--- config.mk ---
export PLATFORM = asap7
export DESIGN_NAME = dp_datapath_unit
export DESIGN_NICKNAME = d
export VERILOG_FILES = /design/src/rtl/dp_datapath_unit.sv
export SDC_FILE = /design/constraint.sdc
export NUM_CORES = 1
export LEC_CHECK = 0
export BUFFER_PORTS_ARGS = -buffer_cell BUFx2_ASAP7_75t_R
export CAP_MARGIN = 20
export CORE_ASPECT_RATIO = 1.25
export CORE_MARGIN = 1
export CORE_UTILIZATION = 29
export CORNER = BC
export CTS_CLUSTER_DIAMETER = 30
export DETAILED_ROUTE_END_ITERATION = 16
export GPL_ROUTABILITY_DRIVEN = 0
export PLACE_DENSITY = 0.47
export SETUP_SLACK_MARGIN = 40.0
export SYNTH_ARGS = -nofsm -noshare
export SYNTH_HDL_FRONTEND = slang
export SYNTH_SLANG_ARGS = --single-unit
--- constraint.sdc ---
# times in ps, capacitances in fF
create_clock -name clk -period 418 [get_ports clk]
set_input_delay 41.8 -clock clk [delete_from_list [all_inputs] [get_ports clk]]
set_output_delay 41.8 -clock clk [all_outputs]
set_load 0.5 [all_outputs]
--- src/rtl/dp_datapath_unit.sv ---
// -----------------------------------------------------------------------------
// dp_datapath_unit
//
// Datapath responder for the dedicated microprocessor's control unit. Each
// cycle the control unit presents one control word (a set of strobes). The
// datapath executes every strobe of the word on the same rising edge against
// registers X, Y and Z through an add/subtract ALU. It reports the zero status
// of Z back to the control unit.
//
// Handshake semantics (both ports):
//   A transfer happens on a rising edge where valid and ready are both high.
//   A producer holds valid and its data stable until that transfer.
//   The input port asserts ready only on a cycle where the operand is actually
//   consumed. The output port is a one-entry buffer: out_valid stays high
//   until the consumer raises out_ready.
//
// Ports:
//   clk, reset          clock; synchronous active-high reset
//   clr_x, load_x       X <= 0 (has priority) / X <= ALU result
//   load_y              Y <= in_data; only acts together with in_z
//   load_z              with in_z: Z <= in_data; without in_z: Z <= Z - 1
//   in_z                this control word consumes one input operand
//   subtract            ALU mode: 1 = X - Y, 0 = X + Y
//   stat_done           push pre-edge X into the output buffer
//   in_data/valid/ready operand input port
//   out_data/valid/ready result output port (one-entry buffer)
//   zero                1 when Z == 0
//   ovf                 sticky carry/borrow from executed load_x
//   stall               the current control word is not executed; hold it
// -----------------------------------------------------------------------------
module dp_datapath_unit #(
    parameter int WIDTH = 8
) (
    input  logic             clk,
    input  logic             reset,
    input  logic             clr_x,
    input  logic             load_x,
    input  logic             load_y,
    input  logic             load_z,
    input  logic             in_z,
    input  logic             subtract,
    input  logic             stat_done,
    input  logic [WIDTH-1:0] in_data,
    input  logic             in_valid,
    output logic             in_ready,
    output logic [WIDTH-1:0] out_data,
    output logic             out_valid,
    input  logic             out_ready,
    output logic             zero,
    output logic             ovf,
    output logic             stall
);

    logic [WIDTH-1:0] x_q, x_d;
    logic [WIDTH-1:0] y_q, y_d;
    logic [WIDTH-1:0] z_q, z_d;
    logic [WIDTH-1:0] out_data_q, out_data_d;
    logic             out_valid_q, out_valid_d;
    logic             ovf_q, ovf_d;

    logic [WIDTH:0]   alu_full;
    logic             alu_flag;
    logic             stall_in;
    logic             stall_out;
    logic             stall_w;
    logic             push;
    logic             pop;

    always_comb begin
        // The ALU is one bit wider than the registers. The top bit is the add
        // carry-out, or the subtract borrow (set exactly when X < Y).
        alu_full = subtract ? ({1'b0, x_q} - {1'b0, y_q})
                            : ({1'b0, x_q} + {1'b0, y_q});
        alu_flag = alu_full[WIDTH];

        stall_in  = in_z & ~in_valid;
        stall_out = stat_done & out_valid_q & ~out_ready;
        stall_w   = stall_in | stall_out;

        push = stat_done & ~stall_w;
        pop  = out_valid_q & out_ready;

        x_d         = x_q;
        y_d         = y_q;
        z_d         = z_q;
        ovf_d       = ovf_q;
        out_data_d  = out_data_q;
        out_valid_d = out_valid_q;

        if (!stall_w) begin
            if (clr_x) begin
                x_d   = '0;
                ovf_d = 1'b0;
            end else if (load_x) begin
                x_d = alu_full[WIDTH-1:0];
                if (alu_flag) begin
                    ovf_d = 1'b1;
                end
            end

            if (load_y && in_z) begin
                y_d = in_data;
            end

            if (load_z) begin
                if (in_z) begin
                    z_d = in_data;
                end else begin
                    z_d = z_q - WIDTH'(1);
                end
            end
        end

        // The output buffer may still drain while the word is stalled.
        if (push) begin
            out_data_d  = x_q;
            out_valid_d = 1'b1;
        end else if (pop) begin
            out_valid_d = 1'b0;
        end

        if (reset) begin
            x_d         = '0;
            y_d         = '0;
            z_d         = '0;
            ovf_d       = 1'b0;
            out_data_d  = '0;
            out_valid_d = 1'b0;
        end
    end

    always_ff @(posedge clk) begin
        x_q         <= x_d;
        y_q         <= y_d;
        z_q         <= z_d;
        ovf_q       <= ovf_d;
        out_data_q  <= out_data_d;
        out_valid_q <= out_valid_d;
    end

    // During reset nothing executes, so no stall is reported and no operand
    // is accepted.
    assign stall     = stall_w & ~reset;
    assign in_ready  = in_z & in_valid & ~stall_out & ~reset;
    assign zero      = (z_q == '0);
    assign ovf       = ovf_q;
    assign out_data  = out_data_q;
    assign out_valid = out_valid_q;

endmodule

--- asap7_excerpts/config.mk ---
# Excerpt of asap7/config.mk
# The design's config.mk overrides what is set with ?=.
export DONT_USE_CELLS          = *x1p*_ASAP7* *xp*_ASAP7*
export DONT_USE_CELLS          += SDF* ICG*
export MIN_ROUTING_LAYER       ?= M2
export MIN_CLK_ROUTING_LAYER   ?= M4
export MAX_ROUTING_LAYER       ?= M7
--- asap7_excerpts/tech.lef ---
# Excerpt of asap7/lef/asap7_tech_1x_201209.lef
LAYER M1
  TYPE ROUTING ;
  DIRECTION VERTICAL ;
  PITCH 0.036 ;
  WIDTH 0.018 ;
END M1
LAYER M2
  TYPE ROUTING ;
  DIRECTION HORIZONTAL ;
  WIDTH 0.018 ;
  PITCH 0.045 0.036 ;
END M2
LAYER M3
  TYPE ROUTING ;
  DIRECTION VERTICAL ;
  PITCH 0.036 ;
  WIDTH 0.018 ;
END M3
LAYER M4
  TYPE ROUTING ;
  DIRECTION HORIZONTAL ;
  PITCH 0.048 ;
  WIDTH 0.024 ;
END M4
LAYER M5
  TYPE ROUTING ;
  DIRECTION VERTICAL ;
  PITCH 0.048 ;
  WIDTH 0.024 ;
END M5
LAYER M6
  TYPE ROUTING ;
  DIRECTION HORIZONTAL ;
  PITCH 0.064 ;
  WIDTH 0.032 ;
END M6
LAYER M7
  TYPE ROUTING ;
  DIRECTION VERTICAL ;
  PITCH 0.064 ;
  WIDTH 0.032 ;
  TYPE ROUTING ;
  DIRECTION VERTICAL ;
END M7
# Excerpt of asap7/lef/asap7sc7p5t_28_R_1x_220121a.lef
SITE asap7sc7p5t
  CLASS CORE ;
  SIZE 0.054 BY 0.270 ;
END asap7sc7p5t
--- asap7_excerpts/setRC.tcl ---
# Excerpt of asap7/setRC.tcl
# kohm/um and fF/um, for estimates until the routed wires are extracted.
set_layer_rc -layer M2 -resistance 4.62311E-02 -capacitance 1.84542E-01
set_layer_rc -layer M3 -resistance 3.63251E-02 -capacitance 1.53955E-01
set_layer_rc -layer M4 -resistance 2.03083E-02 -capacitance 1.89434E-01
set_layer_rc -layer M5 -resistance 1.93005E-02 -capacitance 1.71593E-01
set_layer_rc -layer M6 -resistance 1.18619E-02 -capacitance 1.76146E-01
set_layer_rc -layer M7 -resistance 1.25311E-02 -capacitance 1.47030E-01
set_wire_rc -signal -resistance 3.23151E-02 -capacitance 1.73323E-01
set_wire_rc -clock -resistance 5.13971E-02 -capacitance 1.44549E-01
--- asap7_excerpts/cells.lib ---
/* Excerpt of the cell library that the flow read, with its values unchanged. It holds, for a
   selection of cell families, the type with the most total area after synthesis (run 1). It also
   covers part of the worst setup path after synthesis (run 1). Some of that path's arcs have their
   delay table, with only the index points near the path's slews and loads. Of an arc's conditions,
   only those that set its delay on the path are kept. All files have the units and conditions of
   the first. Everything else is left out. */
/* asap7/lib/NLDM/asap7sc7p5t_AO_RVT_FF_nldm_211120.lib.gz */
library (asap7sc7p5t_AO_RVT_FF_nldm_211120) {
  delay_model : table_lookup;
  capacitive_load_unit (1,ff);
  leakage_power_unit : "1pW";
  time_unit : "1ps";
  voltage_unit : "1V";
  nom_temperature : 0;
  nom_voltage : 0.77;
  operating_conditions (PVT_0P77V_0C) {
    process : 1;
    temperature : 0;
    voltage : 0.77;
  }
  cell (AO21x1_ASAP7_75t_R) {
    area : 0.08748;
    leakage_power () {
      value : 82.0151;
    }
    pin (Y) {
      direction : output;
      function : "(A1 * A2) + (B)";
    }
    pin (A1) {
      direction : input;
      capacitance : 0.620008;
      rise_capacitance : 0.620008;
      fall_capacitance : 0.611597;
    }
    pin (A2) {
      direction : input;
      capacitance : 0.634173;
      rise_capacitance : 0.634173;
      fall_capacitance : 0.634001;
    }
    pin (B) {
      direction : input;
      capacitance : 0.634463;
      rise_capacitance : 0.626818;
      fall_capacitance : 0.634463;
    }
  }
}
/* asap7/lib/NLDM/asap7sc7p5t_INVBUF_RVT_FF_nldm_220122.lib.gz */
library (asap7sc7p5t_INVBUF_RVT_FF_nldm_211120) {
  lu_table_template (delay_template_7x7_x1) {
    variable_1 : input_net_transition;
    variable_2 : total_output_net_capacitance;
  }
  cell (BUFx2_ASAP7_75t_R) {
    area : 0.0729;
    pin (Y) {
      direction : output;
      function : "A";
      timing () {
        related_pin : "A";
        timing_sense : positive_unate;
        timing_type : combinational;
        cell_fall (delay_template_7x7_x1) {
          index_1 ("5, 10");
          index_2 ("2.88, 5.76, 11.52");
          values ( \
            "15.6055, 19.421, 26.363", \
            "17.2451, 21.0313, 27.9712" \
          );
        }
      }
    }
    pin (A) {
      direction : input;
      capacitance : 0.577042;
      rise_capacitance : 0.577042;
      fall_capacitance : 0.576706;
    }
  }
  cell (INVx1_ASAP7_75t_R) {
    area : 0.04374;
    pin (Y) {
      direction : output;
      function : "!A";
      timing () {
        related_pin : "A";
        timing_sense : negative_unate;
        timing_type : combinational;
        cell_fall (delay_template_7x7_x1) {
          index_1 ("10, 20, 40");
          index_2 ("0.72, 1.44, 2.88, 5.76");
          values ( \
            "5.91043, 7.93671, 11.3697, 17.9746", \
            "7.4414, 10.1602, 14.3589, 21.2492", \
            "9.35102, 13.0167, 18.6943, 27.2499" \
          );
        }
      }
    }
    pin (A) {
      direction : input;
      capacitance : 0.683716;
      rise_capacitance : 0.683678;
      fall_capacitance : 0.683716;
    }
  }
}
/* asap7/lib/NLDM/asap7sc7p5t_OA_RVT_FF_nldm_211120.lib.gz */
library (asap7sc7p5t_OA_RVT_FF_nldm_211120) {
  cell (OA211x2_ASAP7_75t_R) {
    area : 0.11664;
    leakage_power () {
      value : 109.87;
    }
    pin (Y) {
      direction : output;
      function : "(A1 * B * C) + (A2 * B * C)";
    }
    pin (A1) {
      direction : input;
      capacitance : 0.541166;
      rise_capacitance : 0.536639;
      fall_capacitance : 0.541166;
    }
    pin (A2) {
      direction : input;
      capacitance : 0.570419;
      rise_capacitance : 0.570067;
      fall_capacitance : 0.570419;
    }
    pin (B) {
      direction : input;
      capacitance : 0.437017;
      rise_capacitance : 0.437017;
      fall_capacitance : 0.430291;
    }
    pin (C) {
      direction : input;
      capacitance : 0.447261;
      rise_capacitance : 0.447261;
      fall_capacitance : 0.439142;
    }
  }
}
/* asap7/lib/NLDM/asap7sc7p5t_SIMPLE_RVT_FF_nldm_211120.lib.gz */
library (asap7sc7p5t_SIMPLE_RVT_FF_nldm_250407) {
  lu_table_template (delay_template_7x7) {
    variable_1 : input_net_transition;
    variable_2 : total_output_net_capacitance;
  }
  cell (AND2x2_ASAP7_75t_R) {
    area : 0.08748;
    cell_leakage_power : 91.3895;
    leakage_power () {
      value : 91.3895;
    }
    pin (Y) {
      direction : output;
      function : "(A * B)";
    }
    pin (A) {
      direction : input;
      capacitance : 0.565527;
      rise_capacitance : 0.565527;
      fall_capacitance : 0.554236;
    }
    pin (B) {
      direction : input;
      capacitance : 0.577011;
      rise_capacitance : 0.576139;
      fall_capacitance : 0.577011;
    }
  }
  cell (FAx1_ASAP7_75t_R) {
    area : 0.20412;
    pin (CON) {
      direction : output;
      function : "(!A * !B) + (!A * !CI) + (!B * !CI)";
      timing () {
        related_pin : "B";
        timing_sense : negative_unate;
        timing_type : combinational;
        when : "(!A * CI)";
        cell_rise (delay_template_7x7) {
          index_1 ("10, 20, 40, 80");
          index_2 ("0.72, 1.44, 2.88");
          values ( \
            "16.3148, 20.2073, 27.7432", \
            "19.2649, 23.1567, 30.7468", \
            "24.4961, 29.095, 36.9912", \
            "31.6941, 37.6216, 47.7828" \
          );
        }
      }
    }
    pin (SN) {
      direction : output;
      function : "(A * B * !CI) + (A * !B * CI) + (!A * B * CI) + (!A * !B * !CI)";
    }
    pin (A) {
      direction : input;
      capacitance : 2.04328;
      rise_capacitance : 2.04328;
      fall_capacitance : 2.0414;
    }
    pin (B) {
      direction : input;
      capacitance : 2.24198;
      rise_capacitance : 2.23871;
      fall_capacitance : 2.24198;
    }
    pin (CI) {
      direction : input;
      capacitance : 1.65129;
      rise_capacitance : 1.64904;
      fall_capacitance : 1.65129;
    }
  }
  cell (NAND2x1_ASAP7_75t_R) {
    area : 0.08748;
    cell_leakage_power : 73.0228;
    leakage_power () {
      value : 73.0228;
    }
    pin (Y) {
      direction : output;
      function : "(!A) + (!B)";
    }
    pin (A) {
      direction : input;
      capacitance : 1.07898;
      rise_capacitance : 1.07898;
      fall_capacitance : 1.04531;
    }
    pin (B) {
      direction : input;
      capacitance : 1.08055;
      rise_capacitance : 1.07894;
      fall_capacitance : 1.08055;
    }
  }
  cell (XNOR2x2_ASAP7_75t_R) {
    area : 0.16038;
    pin (Y) {
      direction : output;
      function : "(A * B) + (!A * !B)";
      timing () {
        related_pin : "B";
        timing_sense : negative_unate;
        timing_type : combinational;
        when : "!A";
        cell_fall (delay_template_7x7) {
          index_1 ("5, 10, 20");
          index_2 ("1.44, 2.88, 5.76");
          values ( \
            "24.56, 27.1547, 31.4057", \
            "25.7601, 28.3497, 32.6001", \
            "27.6704, 30.2613, 34.5213" \
          );
        }
      }
    }
    pin (A) {
      direction : input;
      capacitance : 1.08224;
      rise_capacitance : 1.07583;
      fall_capacitance : 1.08224;
    }
    pin (B) {
      direction : input;
      capacitance : 1.01434;
      rise_capacitance : 1.01434;
      fall_capacitance : 0.918217;
    }
  }
}
/* asap7/lib/NLDM/asap7sc7p5t_SEQ_RVT_FF_nldm_220123.lib */
library (asap7sc7p5t_SEQ_RVT_FF_nldm_220123) {
  cell (DFFHQNx1_ASAP7_75t_R) {
    area : 0.2916;
    leakage_power () {
      value : 150.698;
    }
    pin (QN) {
      direction : output;
      function : "IQN";
    }
    pin (CLK) {
      direction : input;
      capacitance : 0.52201;
      rise_capacitance : 0.517449;
      fall_capacitance : 0.52201;
    }
    pin (D) {
      direction : input;
      capacitance : 0.62135;
      rise_capacitance : 0.62135;
      fall_capacitance : 0.619256;
    }
    ff (IQN,IQNN) {
      clocked_on : "CLK";
      next_state : "!D";
    }
  }
}
Word-level counts from Yosys, hierarchy flattened
Index checks and enable logic that the tools add are counted.

storage, ports and cells
  input port bits = 19
  output and inout bits = 13
  logic and storage cells = 42
  register bits after elaboration = 34

cells by class
  bitwise logic cells = 15
  add/subtract/negate cells = 3
  reduce and logical (&&, ||, !) cells = 9
  mux-type cells = 9

operators by type and width
  cell                                              number
  two-way mux 8 bit                                 3
  adder 8 x 8 -> 9 bit                              1
  bitwise AND 1 bit                                 9
  two-way mux 9 bit                                 1
  subtractor 8 x 8 -> 9 bit                         1
  zero test 8 bit                                   1
  subtractor 8 x 1 -> 8 bit, second input constant  1
  AND reduction 2 bit                               3
  nonzero test 2 bit                                3
  two-way mux 1 bit                                 5
  NOT 1 bit                                         5
  AND reduction 3 bit                               1
  logical AND 1 bit                                 1
  OR 1 bit                                          1

Logic depth before layout (Yosys ltp)
Gate-level depths: netlist (run 1).

  word-level depth = 6
  gate-level depth with buffers = 12
  depth with buffers taken out = 11

Least setup slack after synthesis (run 1)
Ideal clock, no wire load.

  kind = input-to-reg
  start = input subtract
  end = register x_q[7]
  setup time = 9.1 ps
  required time = 408.9 ps
  stages on the path = 12
  arrival time = 283.3 ps
  buffers on the path = 1
  slack = 125.5 ps
  path through = BUFx2 > NOR2x1 > XNOR2x2 > FAx1 > INVx1 > FAx1 > INVx1 > MAJx2 > AO221x1 > OA21x2 > OR3x1 > AO221x2

between the ends
  word-level cells in the longest chain between the ends = 3

ends and longest elaborated chain
  what                    RTL line  source
  start: declaration      41        input logic subtract,
  two-way mux 9 bit       72        alu_full = subtract ? ({1'b0, x_q} - {1'b0, y_q})
  two-way mux 8 bit       94        end else if (load_x) begin
  two-way mux 8 bit       91        if (clr_x) begin
  end signal: assignment  133       x_q <= x_d;
  end: declaration        54        logic [WIDTH-1:0] x_q, x_d;

Every way passes these cells. The select of a mux whose other input is x is not followed.
A chain may end at the register's enable or synchronous reset.

Worst setup path after layout (run 1)
  start = register y_q[0]
  end = register x_q[5]

between the ends
  word-level cells in the longest chain between the ends = 4
  elaborated cells between the ends (all ways) = 5
  classes of those cells = add/sub: 2; mux: 3

ends and longest elaborated chain
  what                                                               RTL line  source
  start: declaration                                                 55        logic [WIDTH-1:0] y_q, y_d;
  start signal: assignment                                           134       y_q <= y_d;
  adder 8 x 8 -> 9 bit or subtractor 8 x 8 -> 9 bit (tied branches)  73, 72
  two-way mux 9 bit (*)                                              72
  two-way mux 8 bit (*)                                              94
  two-way mux 8 bit (*)                                              91

Every way passes the cells marked *; elsewhere a longest branch is shown, timed or not. The select of a mux whose other input is x is not followed.

The excerpt's cells in the synthesized netlist (run 1)
cells by type
  library cell      number  area (µm²)
  DFFHQNx1          34      9.914
  OA211x2           21      2.449
  AO21x1            27      2.362
  AND2x2            19      1.662
  NAND2x1           16      1.400
  INVx1             30      1.312
  XNOR2x2           6       0.962
  BUFx2             13      0.948
  FAx1              2       0.408
  other types (32)  113     13.938
  total             281     35.356

Worst setup path after synthesis (run 1), arc by arc
Ideal clock, no wire load.

launch
  kind = input-to-reg
  input arrival = 41.8 ps

arcs
  library cell  arc     edge in and out  slew at the input (ps)  fanout  load capacitance (fF)  cell delay (ps)
  BUFx2         A->Y    fall->fall       0.0                     10      9.33                   22.1
  NOR2x1        B->Y    fall->rise       25.9                    1       1.01                   11.1
  XNOR2x2       B->Y    rise->fall       14.3                    1       2.24                   28.0
  FAx1          B->CON  fall->rise       11.0                    1       0.68                   16.4
  INVx1         A->Y    rise->fall       26.3                    2       3.49                   17.3
  FAx1          B->CON  fall->rise       22.4                    1       0.68                   19.7
  INVx1         A->Y    rise->fall       26.9                    2       2.33                   14.1
  MAJx2         B->Y    fall->fall       17.4                    5       4.48                   29.0
  AO221x1       B1->Y   fall->fall       16.3                    2       1.60                   24.9
  OA21x2        A1->Y   fall->fall       13.1                    1       0.65                   17.4
  OR3x1         A->Y    fall->fall       6.2                     1       0.52                   17.6
  AO221x2       A1->Y   fall->fall       7.6                     1       0.62                   23.9

end of the path
  arrival time = 283.3 ps
  required time = 408.9 ps
  slack = 125.5 ps

==> impl_metrics.toml, run 1 <==
[run_status]
run_status = "completed"

[logic_synthesis]
synth-seq-area-share_pct = 28.0
syn_area_sq_um = 35.4
avgSynthCellArea_sq_um = 0.126
synth_seq_cells = 34
synthDistinctLibCells = 41
ys_warn_count = 1
synth-main-ff-cell = "DFFHQNx1"
ys_async_sr_fraction_pct = 0
syn_inst = 281
syn_nets = 302

[floorplan]
dieWidth_um = 11.9
dieArea_sq_um = 170
start_util_pct = 29.6
die_h_um = 14.3
top_level_ports = 32
num_rows = 45
fp.coreArea_sq_um = 119

[power_and_ir_drop]
combPwrFrac_pct = 35.9
power_density_nw_per_um2 = 9940
p_int_mw = 0.272
ir_worst_vdd_uv = 2050
clkPwrFrac_pct = 27.3
p_seq_share_pct = 36.7
switching_share_pct = 31.5
leakagePower_nw = 24.2
switchingPower_mw = 0.125

[sta]
fin_crit_sh_pct = 66.8
tns_ps = 0
worstMarginPinSlew_ps = 122
rsz0062_at_grt = "false"
relSlewSlack_pct = 62.0
slew_violations = 0
period_needed_ps = 279
hold_viol = 0
setup_viol = 0
fmax_ghz = 3.58
finClkSkew_ps = 2.00

[global_route]
grt_pass1_wl_um = 1190
grt_overflow_total = 0
grt_max_degree = 29
grt_pass1_vias = 2432
grtUsageTotal_pct = 5.47

[clock_network]
clock-sinks = 34
cts_hold_buffers = 0
cts_root_buf = "BUFx4"
cts_tree = "done"
path_clk_slew_ps = 17
cts_buffer_depth = 2
cts_resized = 0
clock_latency_ps = 41
h-tree-depth = 2
cts_buffers = 5
cts_setup_buffers = 0

[setup_path]
cpPeakStageDelay_ps = 50
crit_chain = "NOR2x1 -> XNOR2x2 -> FAx1 -> INVx1 -> FAx1 -> INVx1 -> MAJx2 -> MAJx2 -> XOR2x2 -> OA211x2 -> AOI211x1"
cp_max_fo = 5
critPathLaunchType = "register"
crit_path_end_kind = "register"
cp_data_arrival_time_ps = 309
cp_slowest_cell = "DFFHQNx1"
cp_data_required_time_ps = 448
path_class = "reg2reg"

[routing]
drc = 0
m4_length_um = 36
drt_iter0_markers = 62
wl_m2_um = 296
final_antenna_net_count = 0
vias = 2549
wl_per_cell_um = 1.93
dr.pass1.iters = 3
wl_m3_um = 412
vias_per_cell = 6.49
wirelength_um = 759

[cells_and_area]
syn2layout_area_growth_pct = 12.9
drive_gt1_share_pct = 41.9
nNetsFinal = 324
final_cell_mix = "34 x DFFHQNx1, 32 x BUFx2, 30 x INVx1, 27 x AO21x1, 21 x OA211x2"
diodes = 0
final_util_pct = 33.4
final_common_cell = "DFFHQNx1"

[place]
portBuffers = 31
dpl.hpwl_um = 593

[hold_path]
hold_class = "in2reg"

[flow_run]
cap_violations = 0
## critical path, delay by kind of cell, from the launching register on
kind                     cells  cell delay (ps)
AO/OA/AOI/OAI                2               33
buffers and inverters        2               32
flip-flops                   1               50
AND/OR/NAND/NOR              1               13
XOR/XNOR                     2               49
adder cells (fa/ha/maj)      4               90
## registers in the layout (all words and copies together) (netlist names)
| signal | cells |
|---|---|
| x_q | 8 |
| y_q | 8 |
| ovf | 1 |
| out_valid | 1 |
| z_q | 8 |
| out_data | 8 |
## per-stage QoR
step / hold slack (ps) / instances / setup slack, ps / area [sq um] / total power, mW
after global routing: 19.7 / 393 / 129 / 39.9 / 0.408
after floorplan: 44.1 / 281 / 126 / 35.4 / 0.275
after CTS: 20.4 / 393 / 139 / 39.9 / 0.399
after detailed placement: 45.7 / 386 / 109 / 38.9 / 0.293
after global placement: 45.6 / 386 / 112 / 38.9 / 0.293
final: 21.0 / 393 / 139 / 39.9 / 0.397
## worst paths after layout
| check | from | end | slack (ps) | cells after the start |
|---|---|---|---|---|
| setup reg to reg | y_q[0] | x_q[5] | 139 | 11 |
| hold reg to reg | z_q[2] | z_q[2] | 46 | 2 |
| hold / removal | in_data[2] | y_q[2] | 21 | 2 |
| setup / recovery | y_q[0] | x_q[5] | 139 | 11 |
## power by group through the flow
stage                     Combinational [mW]  Sequential (mW)  Clock, mW
after floorplan                        0.129            0.146          0
after global placement                 0.143            0.150          0
after detailed placement               0.143            0.150          0
after CTS                              0.143            0.146      0.110
after global routing                   0.149            0.146      0.112
final                                  0.143            0.146      0.108
## cell families (layout without fill, tap and decap cells)
logic type | count (synthesis) | count (layout) | share of synthesized area, %
fa+ha+maj | 6 | 6 | 2.64
xor+xnor | 10 | 10 | 4.54
buf+inv | 46 | 68 | 7.51
flops | 34 | 34 | 28.0
compound gates | 106 | 106 | 36.5
simple gates | 79 | 79 | 20.8
## synthesized netlist by cell type (3+ instances only)
cell type,n,area [sq um]
AND2x2,19,1.66
AND3x1,9,0.787
AND4x1,5,0.510
AO21x1,27,2.36
AO22x1,3,0.394
AO31x2,3,0.700
AOI211x1,4,0.700
AOI21x1,13,1.52
BUFx2,13,0.948
DFFHQNx1,34,9.91
INVx1,30,1.31
MAJx2,4,0.525
NAND2x1,16,1.40
NOR2x1,13,1.14
OA211x2,21,2.45
OA21x2,14,1.43
OA22x2,4,0.583
OAI21x1,3,0.350
OR2x2,3,0.262
OR3x1,6,0.525
XNOR2x2,6,0.962
XOR2x2,4,0.642
## metal layers
layer  share of wire [%]  GRT usage, %  vias to the layer above
M7                     0             0                        -
M1                     -             -                     1035
M5                   1.8          1.07                        0
M2                    39          11.2                     1395
M6                     0             0                        0
M4                   4.7          1.58                       23
M3                    54          12.4                       96
## layout make-up
cell class	count	area, sq um
timing repair buffer	31	2.26
clock buffer	7	1.02
inverter	30	1.31
fill	583	79.5
multi-input combinational	201	22.8
sequential	34	9.91
tap	90	2.62
No activity file was read; power rests on OpenSTA's default activity.
==> run 2: changes to the inputs <==
Settings changed: PLACE_DENSITY 0.47 to 0.49.
Clock period 418 ps to 240 ps, I/O delays scaled along.
==> impl_metrics.toml, run 2 (synthesis results as in run 1) <==
[clock_network]
clock-sinks = 34
h-tree-depth = 2
cts_buffers = 5
cts_tree = "done"
cts_buffer_depth = 2
path_clk_slew_ps = 18
cts_root_buf = "BUFx4"
clock_latency_ps = 42

[sta]
setup_viol = 2
fin_crit_sh_pct = 107
hold_viol = 0
period_needed_ps = 256
worstMarginPinSlew_ps = 103
fmax_ghz = 3.90
whs_ps = 2.78
slew_violations = 0
setup_ws_ps = -16.3
relSlewSlack_pct = 67.9
rsz0062_at_grt = "true"
finClkSkew_ps = 2.79

[routing]
dr.pass1.iters = 3
final_antenna_net_count = 0
vias = 2715
wl_per_cell_um = 1.80
drt_iter0_markers = 56
wirelength_um = 782
drc = 0
vias_per_cell = 6.26

[power_and_ir_drop]
switching_share_pct = 32.2
switchingPower_mw = 0.225
power_density_nw_per_um2 = 16000
p_seq_share_pct = 35.7
ir_worst_vdd_uv = 3650
clkPwrFrac_pct = 22.7
power_mw = 0.700
combPwrFrac_pct = 41.6
leakagePower_nw = 28.1
p_int_mw = 0.475

[hold_path]
hold_class = "in2reg"
hold_depth = 2

[cells_and_area]
syn2layout_area_growth_pct = 23.4
final_area_sq_um = 43.6
diodes = 0
layout.cells.non_filler = 434
final_cell_mix = "37 x BUFx3, 33 x DFFHQNx1, 31 x BUFx2, 30 x INVx1, 26 x AO21x1"
nNetsFinal = 364
final_common_cell = "BUFx3"
drive_gt1_share_pct = 50.0
final_util_pct = 36.5
fillers = 599

[floorplan]
num_rows = 45
fp.coreArea_sq_um = 119
top_level_ports = 32
dieWidth_um = 11.9
dieArea_sq_um = 170
die_h_um = 14.3
start_util_pct = 29.6

[setup_path]
cp_max_fo = 5
critPathLaunchType = "register"
cp_data_arrival_time_ps = 300
crit_path_end_kind = "register"
cpPeakStageDelay_ps = 44
path_buf_inv = 2
crit_family = "compound AO/OA/AOI/OAI gates"
crit_cells = 11
reg2reg_setup_slack_ps = -16
rr_worst_depth = 11
path_class = "reg2reg"
cp_slowest_cell = "DFFHQNx1"
crit_chain = "NOR2x1 -> XNOR2x2 -> FAx1 -> INVx1 -> FAx1 -> INVx1 -> MAJx2 -> AO221x1 -> OA21x2 -> OR3x1 -> AO221x2"
cp_data_required_time_ps = 283

[place]
dpl_cell_area_sq_um = 41.5
dpl.hpwl_um = 602
dpl.cell_count = 416
portBuffers = 31

[global_route]
grt_overflow_total = 0
grt_pass1_wl_um = 1240
grt_max_degree = 23
grtUsageTotal_pct = 5.77
grt_pass1_vias = 2624

[run_status]
failed_checks = "setup timing"
run_status = "finished with violations"

[flow_run]
cap_violations = 0
==> run 2: what timing repair did <==
action	CTS	global route
cloned	1	0
endpoints found under the hold margin	0	1
setup buffers	6	2
resized for setup	7	2
setup endpoints to repair	12	9
pin swaps	12	6
hold buffers	0	1
==> run 2: area by class of cell <==
| class | count | area [sq um] | area share, % |
|---|---|---|---|
| multi-input combinational | 202 | 23.2 | 53.1 |
| sequential | 34 | 9.93 | 22.8 |
| timing repair buffer | 70 | 5.76 | 13.2 |
| tap | 90 | 2.62 | 6.01 |
| inverter | 30 | 1.31 | 3.01 |
| clock buffer | 8 | 0.860 | 1.97 |
==> run 2: power by group through the flow <==
stage / Combinational, mW / Clock, mW / Sequential [mW]
floorplan: 0.225 / 0 / 0.254
CTS: 0.289 / 0.162 / 0.250
global placement: 0.276 / 0 / 0.258
finish: 0.291 / 0.159 / 0.250
global route: 0.304 / 0.168 / 0.251
detailed placement: 0.276 / 0 / 0.258
==> run 2: path summary, 6_finish.rpt <==
path                                 start      to
worst max-delay path                y_q[0]  x_q[7]
worst min-delay path            in_data[3]  y_q[3]
worst max register to register      y_q[0]  x_q[7]
worst min register to register      z_q[7]  z_q[7]
==> run 2: metrics by stage <==
step	TNS, ps	setup WS, ps
global route	-53.9	-26.4
floorplan	-43.6	-25.1
CTS	-34.7	-17.6
finish	-32.2	-16.3
detailed placement	-47.4	-21.9
global placement	-44.1	-19.9
==> run 2: per-layer routing <==
metal	global-route usage, %	wire length, um
M2	12.0	303
M3	12.6	417
M4	1.75	44
M5	1.36	17
M6	0	0
M7	0	0
==> run 3: changes to the inputs <==
Settings changed: CELL_PAD_IN_SITES_DETAIL_PLACEMENT set to 0, CELL_PAD_IN_SITES_GLOBAL_PLACEMENT set to 1, PLACE_DENSITY 0.49 to 0.58.
==> impl_metrics.toml, run 3 (synthesis results as in run 1) <==
[run_status]
run_status = "finished with violations"
failed_checks = "setup timing"

[setup_path]
r2r_start = "y_q[0]"
reg2reg_setup_slack_ps = -20
path_buf_inv = 2
crit_family = "adder cells"
crit_chain = "NOR2x1 -> XNOR2x2 -> FAx1 -> INVx1 -> FAx1 -> INVx1 -> MAJx2 -> MAJx2 -> XOR2x2 -> OA211x2 -> AOI211x1"
path_class = "reg2reg"
cp_max_fo = 5
cp_data_arrival_time_ps = 289
cp_data_required_time_ps = 269
cpPeakStageDelay_ps = 44
rr_worst_depth = 11
crit_path_end_kind = "register"
r2r_end = "x_q[5]"
cp_slowest_cell = "DFFHQNx1"
critPathLaunchType = "register"

[sta]
fmax_ghz = 3.85
setup_viol = 5
relSlewSlack_pct = 75.3
finClkSkew_ps = 1.91
fin_crit_sh_pct = 108
hold_viol = 0
slew_violations = 0
period_needed_ps = 260
whs_ps = 2.95
worstMarginPinSlew_ps = 79.0
setup_ws_ps = -19.8
rsz0062_at_grt = "true"

[cells_and_area]
nNetsFinal = 366
diodes = 0
final_common_cell = "BUFx3"
syn2layout_area_growth_pct = 23.6
final_cell_mix = "40 x BUFx3, 32 x DFFHQNx1, 30 x INVx1, 30 x BUFx2, 26 x AO21x1"
fillers = 631
final_util_pct = 36.6
layout.cells.non_filler = 435
drive_gt1_share_pct = 50.4

[floorplan]
dieWidth_um = 11.9
die_h_um = 14.3
start_util_pct = 29.6
top_level_ports = 32
fp.coreArea_sq_um = 119
num_rows = 45
dieArea_sq_um = 170

[routing]
final_antenna_net_count = 0
vias = 2805
drc = 0
vias_per_cell = 6.45
wirelength_um = 826
drt_iter0_markers = 64
wl_per_cell_um = 1.90
dr.pass1.iters = 2

[global_route]
grt_max_degree = 17
grt_pass1_wl_um = 1300
grt_pass1_vias = 2661
grt_overflow_total = 0
grtUsageTotal_pct = 6.01

[power_and_ir_drop]
ir_worst_vdd_uv = 2920
power_density_nw_per_um2 = 15700
leakagePower_nw = 28.3
clkPwrFrac_pct = 20.4
switching_share_pct = 33.0
p_int_mw = 0.460
p_seq_share_pct = 36.5
combPwrFrac_pct = 43.1
power_mw = 0.687
switchingPower_mw = 0.227

[clock_network]
path_clk_slew_ps = 16
cts_tree = "done"
cts_root_buf = "BUFx4"
clock-sinks = 34
cts_hold_buffers = 0
cts_buffer_depth = 2
cts_buffers = 5
clock_latency_ps = 41
h-tree-depth = 2

[place]
pre_cts_slack_ps = -23.9
dpl.hpwl_um = 632
portBuffers = 31
dpl.cell_count = 412

[hold_path]
hold_depth = 2
hold_end = "y_q[2]"
min_from = "in_data[2]"
hold_class = "in2reg"

[flow_run]
cap_violations = 0
==> run 3: what timing repair did <==
| action | 4_1_cts | 5_1_grt |
|---|---|---|
| setup buffers | 11 | 4 |
| cloned | 1 | 0 |
| setup endpoints to repair | 14 | 8 |
| pin swaps | 11 | 5 |
| hold endpoints to repair | 0 | 0 |
| gates resized for setup | 9 | 0 |
==> run 3: layout make-up <==
cell class	instances	area (sq um)	area share, %
clock buffer	6	0.627	1.43
clock inverter	1	0.0729	0.167
inverter	30	1.31	3.00
multi-input combinational	202	23.2	53.0
tap	90	2.62	6.00
timing repair buffer	72	5.98	13.7
sequential	34	9.94	22.7
==> run 3: through the flow <==
stage          setup TNS, ps  cell area [sq um]
5_1_grt                -90.9               43.7
4_1_cts                -38.9               43.4
3_3_place_gp           -45.6               41.2
6_report               -50.4               43.7
2_1_floorplan          -43.6               35.4
3_5_place_dp           -51.7               41.2
==> run 3: how the worst max path moves through the flow <==
stage	start	endpoint	slack [ps]	cells after the start
floorplan	y_q[0]	x_q[7]	-25	11
global placement	y_q[0]	x_q[7]	-21	11
detailed placement	y_q[0]	x_q[7]	-24	11
CTS	y_q[0]	x_q[5]	-20	11
global route	y_q[0]	x_q[5]	-31	11
finish	y_q[0]	x_q[5]	-20	11
==> run 3: metal layers <==
layer  GRT usage (%)  wire length, um  up-vias
M7                 0                0        -
M2              12.4              321     1577
M4              1.78               43       23
M3              13.4              445       83
M6                 0                0        0
M1                 -                -     1122
M5              1.19               16        0
==> run 3: power groups by stage <==
stage	Combinational [mW]	Clock, mW	Sequential, mW
2_1_floorplan	0.225	0	0.254
3_3_place_gp	0.273	0	0.258
3_5_place_dp	0.273	0	0.258
4_1_cts	0.291	0.143	0.250
5_1_grt	0.309	0.150	0.251
6_report	0.296	0.140	0.250
